## src/rtl/simmem_ram_port_arbiter.sv

```systemverilog
// Shares the STRUCT and NEXT_ELEM response-bank RAMs between the READ_DATA and
// WRITE_RESP channels. Each (bank, port) pair is arbitrated round-robin on its own.
// Grants are combinational. Read data returns to the issuer one cycle after grant.
module simmem_ram_port_arbiter #(
  parameter int unsigned AddrWidth = 6,
  parameter int unsigned DataWidth = 32
) (
  input  logic                     clk_i,
  input  logic                     rst_ni,
  input  logic [1:0]               req_valid_i,
  output logic [1:0]               req_ready_o,
  input  logic [1:0]               req_bank_i,
  input  logic [1:0]               req_port_i,
  input  logic [2*AddrWidth-1:0]   req_addr_i,
  input  logic [2*DataWidth-1:0]   req_wdata_i,
  output logic [1:0]               rsp_valid_o,
  output logic [2*DataWidth-1:0]   rsp_rdata_o,
  output logic [1:0]               ram_in_req_o,
  output logic [2*AddrWidth-1:0]   ram_in_addr_o,
  output logic [2*DataWidth-1:0]   ram_in_wdata_o,
  output logic [1:0]               ram_out_req_o,
  output logic [2*AddrWidth-1:0]   ram_out_addr_o,
  input  logic [2*DataWidth-1:0]   ram_out_rdata_i
);

  localparam int unsigned NumReq  = 2;
  localparam int unsigned NumBank = 2;
  localparam int unsigned NumPort = 2;

  typedef enum logic {RAM_IN = 1'b0, RAM_OUT = 1'b1} ram_port_e;

  // Indexed [bank][port][requester]; prio bit names the requester that wins a tie.
  logic [NumBank-1:0][NumPort-1:0][NumReq-1:0] arb_gnt;
  logic [NumBank-1:0][NumPort-1:0][NumReq-1:0] gnt;
  logic [NumBank-1:0][NumPort-1:0]             contested;
  logic [NumBank-1:0][NumPort-1:0]             prio_q, prio_d;
  logic [NumReq-1:0]                           rd_gnt, rsp_pend_q;
  logic [NumReq-1:0]                           rd_bank, rsp_bank_q;

  // Per-resource round-robin: sole requester wins, ties go to the priority holder.
  always_comb begin : arbitrate
    logic [NumReq-1:0] want;
    want      = '0;
    arb_gnt   = '0;
    contested = '0;
    for (int b = 0; b < NumBank; b++) begin
      for (int p = 0; p < NumPort; p++) begin
        for (int r = 0; r < NumReq; r++) begin
          want[r] = req_valid_i[r] && (req_bank_i[r] == 1'(b)) && (req_port_i[r] == 1'(p));
        end
        contested[b][p] = &want;
        if (contested[b][p]) begin
          arb_gnt[b][p] = prio_q[b][p] ? 2'b10 : 2'b01;
        end else begin
          arb_gnt[b][p] = want;
        end
      end
    end
  end

  // Same-bank same-address read and write in one cycle: the write wins, the read waits.
  always_comb begin : hazard
    logic [AddrWidth-1:0] wr_addr;
    logic [AddrWidth-1:0] rd_addr;
    gnt     = arb_gnt;
    wr_addr = '0;
    rd_addr = '0;
    for (int b = 0; b < NumBank; b++) begin
      wr_addr = arb_gnt[b][RAM_IN][1]  ? req_addr_i[AddrWidth +: AddrWidth]
                                       : req_addr_i[0 +: AddrWidth];
      rd_addr = arb_gnt[b][RAM_OUT][1] ? req_addr_i[AddrWidth +: AddrWidth]
                                       : req_addr_i[0 +: AddrWidth];
      if ((|arb_gnt[b][RAM_IN]) && (|arb_gnt[b][RAM_OUT]) && (wr_addr == rd_addr)) begin
        gnt[b][RAM_OUT] = '0;
      end
    end
  end

  // Route granted requests to the RAM ports and advance priority on contested grants.
  always_comb begin : route
    req_ready_o    = '0;
    ram_in_req_o   = '0;
    ram_in_addr_o  = '0;
    ram_in_wdata_o = '0;
    ram_out_req_o  = '0;
    ram_out_addr_o = '0;
    rd_gnt         = '0;
    rd_bank        = '0;
    prio_d         = prio_q;
    for (int b = 0; b < NumBank; b++) begin
      for (int p = 0; p < NumPort; p++) begin
        for (int r = 0; r < NumReq; r++) begin
          if (gnt[b][p][r]) begin
            req_ready_o[r] = 1'b1;
            if (1'(p) == RAM_IN) begin
              ram_in_req_o[b]                          = 1'b1;
              ram_in_addr_o[b*AddrWidth +: AddrWidth]  = req_addr_i[r*AddrWidth +: AddrWidth];
              ram_in_wdata_o[b*DataWidth +: DataWidth] = req_wdata_i[r*DataWidth +: DataWidth];
            end else begin
              ram_out_req_o[b]                         = 1'b1;
              ram_out_addr_o[b*AddrWidth +: AddrWidth] = req_addr_i[r*AddrWidth +: AddrWidth];
              rd_gnt[r]                                = 1'b1;
              rd_bank[r]                               = 1'(b);
            end
            if (contested[b][p]) begin
              prio_d[b][p] = ~1'(r);
            end
          end
        end
      end
    end
  end

  // Priority and pending-read state.
  always_ff @(posedge clk_i or negedge rst_ni) begin
    if (!rst_ni) begin
      prio_q     <= '0;
      rsp_pend_q <= '0;
      rsp_bank_q <= '0;
    end else begin
      prio_q     <= prio_d;
      rsp_pend_q <= rd_gnt;
      rsp_bank_q <= rd_bank;
    end
  end

  // Return read data from the bank each requester read last cycle.
  always_comb begin : respond
    rsp_valid_o = rsp_pend_q;
    rsp_rdata_o = '0;
    for (int r = 0; r < NumReq; r++) begin
      if (rsp_pend_q[r]) begin
        rsp_rdata_o[r*DataWidth +: DataWidth] = rsp_bank_q[r] ? ram_out_rdata_i[DataWidth +: DataWidth]
                                                              : ram_out_rdata_i[0 +: DataWidth];
      end
    end
  end

endmodule
```

## config.mk

```make
export PLATFORM = ihp-sg13g2
export DESIGN_NAME = simmem_ram_port_arbiter
export DESIGN_NICKNAME = d
export VERILOG_FILES = /design/src/rtl/simmem_ram_port_arbiter.sv
export SDC_FILE = /design/constraint.sdc
export NUM_CORES = 1
export LEC_CHECK = 0
export CAP_MARGIN = 20
export CORE_AREA = 22 22 115 118
export DETAILED_ROUTE_END_ITERATION = 10
export DIE_AREA = 0 0 137 140
export DONT_BUFFER_PORTS = 1
export GPL_ROUTABILITY_DRIVEN = 1
export PLACE_DENSITY = 0.78
export SLEW_MARGIN = 20
export SYNTH_ARGS = -nofsm -noshare
export SYNTH_HDL_FRONTEND = slang
export SYNTH_SLANG_ARGS = --single-unit
```

## constraint.sdc

```tcl
create_clock -name clk_i -period 2.5 [get_ports clk_i]
set_clock_uncertainty 0.15 [all_clocks]
set_input_delay 0 -clock clk_i [delete_from_list [all_inputs] [get_ports clk_i]]
set_output_delay 0 -clock clk_i [all_outputs]
set_load 0.005 [all_outputs]
```

# Yosys cells after proc, flatten, opt, wreduce, memory -nomap -nowiden
# Cells that the tools add are included.
[totals] register_bits=8 output_inout_bits=160
[classes] n_eq_ne=2 mux=65 bitwise=4 n_reduce_logical=24
[op_table] cell="2-to-1 mux 32 bit" count=8
[op_table] cell="2-to-1 mux 6 bit" count=12
[op_table] cell="2-to-1 mux 1 bit" count=35
[op_table] cell="2-to-1 mux 2 bit" count=10
[op_table] cell="logical AND 1 bit" count=16
[op_table] cell="equality test 6 bit" count=2
[op_table] cell="AND reduction 2 bit" count=4
[op_table] cell="OR reduction 2 bit" count=4
[op_table] cell="NOT 1 bit" count=4

# Logic depth before layout (Yosys ltp)
# Gate-level depths: netlist (run 1).
[logic_depth] ltp_word=12 mapped_depth=8 ltp_nobuf=5

# Worst setup path after synthesis (run 1)
# OpenSTA, ideal clock, no wires.
[synth_path] kind="input-to-reg" startpoint="in req_addr_i[5]" endpoint="reg rsp_pend_q[0], in the netlist rsp_valid_o[0]" setup_time_ns=0.120 t_arrival_ns=0.722 t_required_ns=2.230 setup_slack_ns=1.508 stages=7 n_path_buf=2 path_cell_list="xor2_1 -> nor4_2 -> nand3b_1 -> buf_2 -> nand3b_1 -> buf_4 -> nand2_1"
[synth_via] elab_chain_cells=6 elab_cells_between_ends=12 cone_classes="2 x eq/ne; 8 x mux; 2 x reduce/logical"
[synth_rtl] element="start, declared" line_no="14" source="input logic [2*AddrWidth-1:0] req_addr_i,"
[synth_rtl] element="2-to-1 mux 6 bit, on equally long branches" line_no="69, 71"
[synth_rtl] element="equality test 6 bit" line_no="73" source="if ((|arb_gnt[b][RAM_IN]) && (|arb_gnt[b][RAM_OUT]) && (wr_addr == rd_addr)) begin"
[synth_rtl] element="logical AND 1 bit" line_no="73"
[synth_rtl] element="2-to-1 mux 2 bit" line_no="73"
[synth_rtl] element="2-to-1 mux 1 bit" line_no="93" source="if (gnt[b][p][r]) begin"
[synth_rtl] element="2-to-1 mux 1 bit (*)" line_no="93"
[synth_rtl] element="net rd_gnt[0]" line_no="37" source="logic [NumReq-1:0] rd_gnt, rsp_pend_q;"
[synth_rtl] element="end signal, assigned" line_no="122" source="rsp_pend_q <= rd_gnt;"
[synth_rtl] element="end, declared" line_no="37"
# Mark *: on every way through the listed nets, which the timed path passes. The rest lies on a longest branch.

# Worst setup path after layout (run 1)
[layout_path] startpoint="in req_port_i[1]" endpoint="out ram_in_wdata_o[42]"
[layout_via] elab_chain_cells=6
[layout_rtl] element="start, declared" line_no="13" source="input logic [1:0] req_port_i,"
[layout_rtl] element="NOT 1 bit (*)" line_no="49" source="want[r] = req_valid_i[r] && (req_bank_i[r] == 1'(b)) && (req_port_i[r] == 1'(p));"
[layout_rtl] element="logical AND 1 bit (*)" line_no="49"
[layout_rtl] element="AND reduction 2 bit" line_no="51" source="contested[b][p] = &want;"
[layout_rtl] element="2-to-1 mux 2 bit (*)" line_no="52" source="if (contested[b][p]) begin"
[layout_rtl] element="2-to-1 mux 32 bit" line_no="93"
[layout_rtl] element="2-to-1 mux 32 bit (*)" line_no="93"
[layout_rtl] element="end, declared" line_no="20" source="output logic [2*DataWidth-1:0] ram_in_wdata_o,"
# Every way passes the cells marked *; elsewhere a longest branch is shown, timed or not.

==> results of run 1 <==
stage by stage:
step | power [mW] | instances | setup WS, ps
after global placement | 0.467 | 420 | 1180
after CTS | 0.639 | 524 | 357
after global routing | 0.728 | 548 | -15.6
final | 0.701 | 548 | 70.6
after floorplan | 0.421 | 418 | 1510
after detailed placement | 0.472 | 420 | 1140
report_power, final:
| group | switching (mW) | internal [mW] | total [mW] |
|---|---|---|---|
| combinational | 0.177 | 0.210 | 0.387 |
| sequential | 0.0258 | 0.218 | 0.244 |
| clock | 0.0256 | 0.0437 | 0.0694 |
layer usage:
layer	up-vias	GRT usage	routed length (um)
Metal1	1672	-	-
Metal5	-	0.00349	719
Metal2	1957	0.327	9350
Metal3	590	0.233	10800
Metal4	92	0.0217	4000
sequential cells by signal, indices dropped and copies added (netlist names):
name and cells:
prio_q 4, rsp_bank_q 2, rsp_valid_o 2
area by class of cell:
class                      count  share of cell area
sequential                     8              0.0592
clock buffer                   3             0.00657
inverter                      93              0.0764
timing repair buffer         165               0.352
multi-input combinational    279               0.506
worst register-to-register path, stage by stage (launching register included):
cell and delay (ps):
dfrbpq_1 210, a221oi_1 500, inv_1 150, nand2_1 60
final timing paths:
check,to,slack [ps],cells past startpoint
max,ram_in_wdata_o[42],70,9
min,ram_in_wdata_o[50],-10,2
max reg2reg,rsp_valid_o[0],1300,3
min reg2reg,prio_q[1],140,1
max in group asynchronous,prio_q[0],1840,1
min in group asynchronous,rsp_bank_q[0],340,1
cells in the final DEF, fill, tap and decap left out, drive strengths merged:
cell type,n
nand3,10
nor4,1
and3,1
a21oi,4
and2,67
nand2,8
nor2,8
dlygate4sd3,125
xnor2,1
inv,93
nor2b,2
dfrbpq,8
o21ai,9
xor2,8
a22oi,85
buf,43
a21o,1
mux2,64
a221oi,2
nand3b,6
or2,1
or3,1
cells by family (layout without fill, tap and decap cells):
logic type	Yosys count	after routing	synth area share
xor gates and xnor gates	9	9	0.0286
buffers and inverters	131	261	0.181
muxes	64	64	0.254
and+or+nand+nor	105	105	0.212
DFF	8	8	0.0858
AOI/OAI and AO/OA	101	101	0.238
timing repair:
action	4_1_cts	5_1_grt
hold endpoints to repair	102	23
endpoints found under the setup margin	0	0
setup buffers	0	0
gates resized for setup	0	0
hold buffers	101	24
==> flow_summary.toml, run 1 <==
[critical_path]
crit_top_cell = "buf_1"
worstPathArrival_ps = 2280
cp_slowest_cell = "dlygate4sd3_1"
worstSetupPathType = "input pin to output pin"
cp_num_buf_inv = 6
r2r_start = "prio_q[3]"
worstSetupStartpointType = "input pin"
max_stage_delay_ps = 420
crit_chain = "dlygate4sd3_1 > nand3b_1 > nor2_1 > buf_1 > buf_1 > buf_1 > a22oi_1 > dlygate4sd3_1 > inv_1"
worstPathRequired_ps = 2350
crit_fanout = 8
cp-end-kind = "output pin"
cp_top_family = "buffers and inverters"
crit_start = "req_port_i[1]"

[final_layout]
final_util = 0.757
area_delta_synth_final_pct = 45.0
final_area_um2 = 6620
sequential_cell_area_um2 = 392
num_antenna_cells = 0
n_fill_cell = 314
drive_above_1_share = 0.0109
multiInputGateArea_um2 = 3350
finalNetCount = 698

[synth]
synthCells = 418
synth_most_common_cell = "inv_1"
syn_area_per_cell_um2 = 10.9
synth_nets = 566
netlist_area_um2 = 4570
yosys-top-cells-count = "93 x inv_1, 85 x a22oi_1, 67 x and2_1"
yosys.area.top_type = "mux2_1"
ys.flop_type = "dfrbpq_1"
ys_seq_area_frac = 0.0858
synth_area_leaders = "mux2_1 25%, a22oi_1 20%, and2_1 13%, inv_1 11%, dfrbpq_1 8.6%"
ys_warn_count = 1
yosys.cell_types.count = 25
synth_top_area_frac = 0.254
synth-seq-cells = 8

[clocking]
cts_buffers = 3
clockBufferDepth = 2
cts_tree = "built"
clk_latency_ps = 160
clockRootBuffer = "buf_4"
clock-sinks = 8
cts_max_level = 1

[route]
viasPerCell = 7.87
wl_per_cell_um = 45.5
firstDrtPassIters = 5
drt-initial-drc-count = 670
antenna_left = 0
drc = 0
wirelength_um = 24900
dr_total_vias = 4311

[floorplan]
die_w_um = 137
rows = 25
die-area_um2 = 19200
initial_core_util = 0.522
core-area_um2 = 8750
die_y_um = 140
ios = 308
tap_cells = 0

[sta]
tns_ps = 0
finalCriticalPeriod_ps = 2430
drv_fanout = 0
tightestPinTransition_ps = 583
relSlewSlack = 0.768
hold_ws_ps = -13.6
setup_viol = 0
max_freq_ghz = 0.412
hold_viol = 1
drv_slew = 0
fin_crit_sh = 0.972

[run_status]
status = "complete, but fails checks"
violations = "negative hold slack"

[place]
io_buffers = 0
hpwl_um = 14900
finalWeightedCongestion = 0.726
dpl_cell_area_um2 = 4540

[global_route]
grt_pass1_vias = 3558
grt_max_degree = 9
grt_pass1_wl_um = 30000
grt_antenna_before_repair = 0
grt_use_total = 0.143
grt.overflow.total = 0

[pwr]
powerDensity_nw_per_um2 = 106
peakVddDrop_v = 0.000795
p_leak_nw = 211

[hold_path]
hold_start = "req_wdata_i[18]"
hp-class = "input pin to output pin"

[flow_run]
drv_cap = 0
(Power assumes the default switching activity.)
==> inputs of run 2 (changes only) <==
--- a/config.mk
+++ b/config.mk
@@ -6,12 +6,12 @@
 export NUM_CORES = 1
 export LEC_CHECK = 0
 export CAP_MARGIN = 20
-export CORE_AREA = 22 22 115 118
+export CORE_AREA = 22 22 124 127
 export DETAILED_ROUTE_END_ITERATION = 10
-export DIE_AREA = 0 0 137 140
+export DIE_AREA = 0 0 146 149
 export DONT_BUFFER_PORTS = 1
 export GPL_ROUTABILITY_DRIVEN = 1
-export PLACE_DENSITY = 0.78
+export PLACE_DENSITY = 0.68
 export SLEW_MARGIN = 20
 export SYNTH_ARGS = -nofsm -noshare
 export SYNTH_HDL_FRONTEND = slang
==> run 2 against run 1 <==
Against the previous run:
- the run still ends with negative hold slack unresolved
- count of clock-buffer cells in the layout unchanged
- global-route usage down 1.5 points
- die area up 13%
- register-to-register slack better by 70 ps
- final cell count down 0.18%
- maximum frequency up 4.4%
- setup slack better by 100 ps
- flip-flop and latch count unchanged
- sequential power down 2%
- critical path type unchanged
==> flow_summary.toml, run 2 (synthesis results as in run 1) <==
[place]
hpwl_um = 15400
io_buffers = 0
place_worst_setup_slack_ps = 1140
finalWeightedCongestion = 0.714
dp_cells = 420

[clocking]
cts_tree = "built"
clockBufferDepth = 2
ctsResizeCount = 0
cts_setup_buffers = 0
clock-sinks = 8
cts_buffers = 3
clk_latency_ps = 160
clockRootBuffer = "buf_4"
cts_max_level = 1

[final_layout]
final_common_cell = "dlygate4sd3_1"
top_register = "prio_q"
drive_above_1_share = 0.0110
sequential_cell_area_um2 = 392
final_cell_mix = "124 x dlygate4sd3_1, 93 x inv_1, 85 x a22oi_1"
final_util = 0.636
num_antenna_cells = 0
finalNetCount = 697
multiInputGateArea_um2 = 3350
post_layout_nonfiller_instances = 547
largest_reg_flops = 4
n_fill_cell = 463
area_delta_synth_final_pct = 44.6

[critical_path]
cp_top_family = "buffers and inverters"
worstSetupPathType = "input pin to output pin"
r2r-end = "rsp_valid_o[0]"
worstPathArrival_ps = 2180
worstSetupStartpointType = "input pin"
cp_num_buf_inv = 6
max_stage_delay_ps = 430
cp-end-kind = "output pin"
crit_chain = "dlygate4sd3_1 > nor2b_1 > and2_1 > and2_1 > buf_1 > buf_1 > buf_1 > a22oi_1 > dlygate4sd3_1 > inv_1"
rr_worst_depth = 3
regToRegSetupSlack_ps = 1370
cp_slowest_cell = "dlygate4sd3_1"
r2r_start = "prio_q[3]"
worstPathRequired_ps = 2350
crit_top_cell = "buf_1"
crit_fanout = 8

[run_status]
violations = "negative hold slack"
status = "complete, but fails checks"

[hold_path]
hold_start = "req_wdata_i[1]"
hp-class = "input pin to output pin"
holdPathEnd = "ram_in_wdata_o[33]"
hold-path-cell-count = 2

[floorplan]
die_w_um = 146
ios = 308
die-area_um2 = 21800
rows = 27
core-area_um2 = 10400
die_y_um = 149
initial_core_util = 0.440
tap_cells = 0

[route]
drt-initial-drc-count = 442
antenna_left = 0
viasPerCell = 7.55
firstDrtPassIters = 4
drc = 0
wirelength_um = 24000
wl_per_cell_um = 43.9
dr_total_vias = 4129

[sta]
drv_slew = 0
fin_ws_ps = 174
fin_crit_sh = 0.930
setup_viol = 0
hold_viol = 7
tns_ps = 0
relSlewSlack = 0.791
drv_fanout = 0
finalCriticalPeriod_ps = 2330
rsz0062_at_grt = "false"
hold_ws_ps = -19.4
tightestPinTransition_ps = 525
max_freq_ghz = 0.430

[flow_run]
drv_cap = 0

[global_route]
grt_max_degree = 9
grt_pass1_wl_um = 29900
grt_use_total = 0.127
grt_pass1_vias = 3564
grt_antenna_before_repair = 0
grt.overflow.total = 0

[pwr]
powerDensity_nw_per_um2 = 105
p_leak_nw = 309
peakVddDrop_v = 0.000524
run 2: cell count changes in the layout (fill, tap and decap cells not counted):
cell and change:
dlygate4sd3_1 -1
run 2: timing repair:
item,CTS,global route
setup endpoints to repair,0,0
hold buffers,101,23
endpoints found under the hold margin,102,24
run 2: stage by stage:
step / instance area, um2 / total power, mW
after CTS: 6230 / 0.641
after global placement: 4540 / 0.471
after global routing: 6610 / 0.718
after floorplan: 4570 / 0.421
final: 6610 / 0.693
after detailed placement: 4540 / 0.473
run 2: power breakdown:
part	internal, mW	switching, mW
clock	0.0438	0.0290
combinational	0.210	0.170
sequential	0.218	0.0218
total	0.472	0.221
run 2: layout make-up:
cell class                      instances  share of cell area
Multi-Input combinational cell        279               0.507
Timing Repair Buffer                  164               0.350
Inverter                               93              0.0766
Sequential cell                         8              0.0593
Clock buffer                            3             0.00659
run 2: how the worst max path moves through the flow:
stage | from | to | slack [ps] | cells after the start
floorplan | req_addr_i[5] | rsp_valid_o[0] | 1510 | 7
global placement | req_port_i[0] | ram_in_addr_o[6] | 1170 | 6
detailed placement | req_addr_i[3] | rsp_valid_o[0] | 1140 | 5
CTS | req_valid_i[1] | ram_in_wdata_o[27] | 360 | 10
global route | req_valid_i[1] | ram_in_wdata_o[27] | 80 | 10
finish | req_valid_i[1] | ram_in_wdata_o[27] | 170 | 10
run 2: routing by layer:
layer	vias up	track usage	wire length (um)
Metal5	-	0.00147	379
Metal4	49	0.0251	3530
Metal3	490	0.194	10100
Metal2	1917	0.307	10000
Metal1	1673	-	-
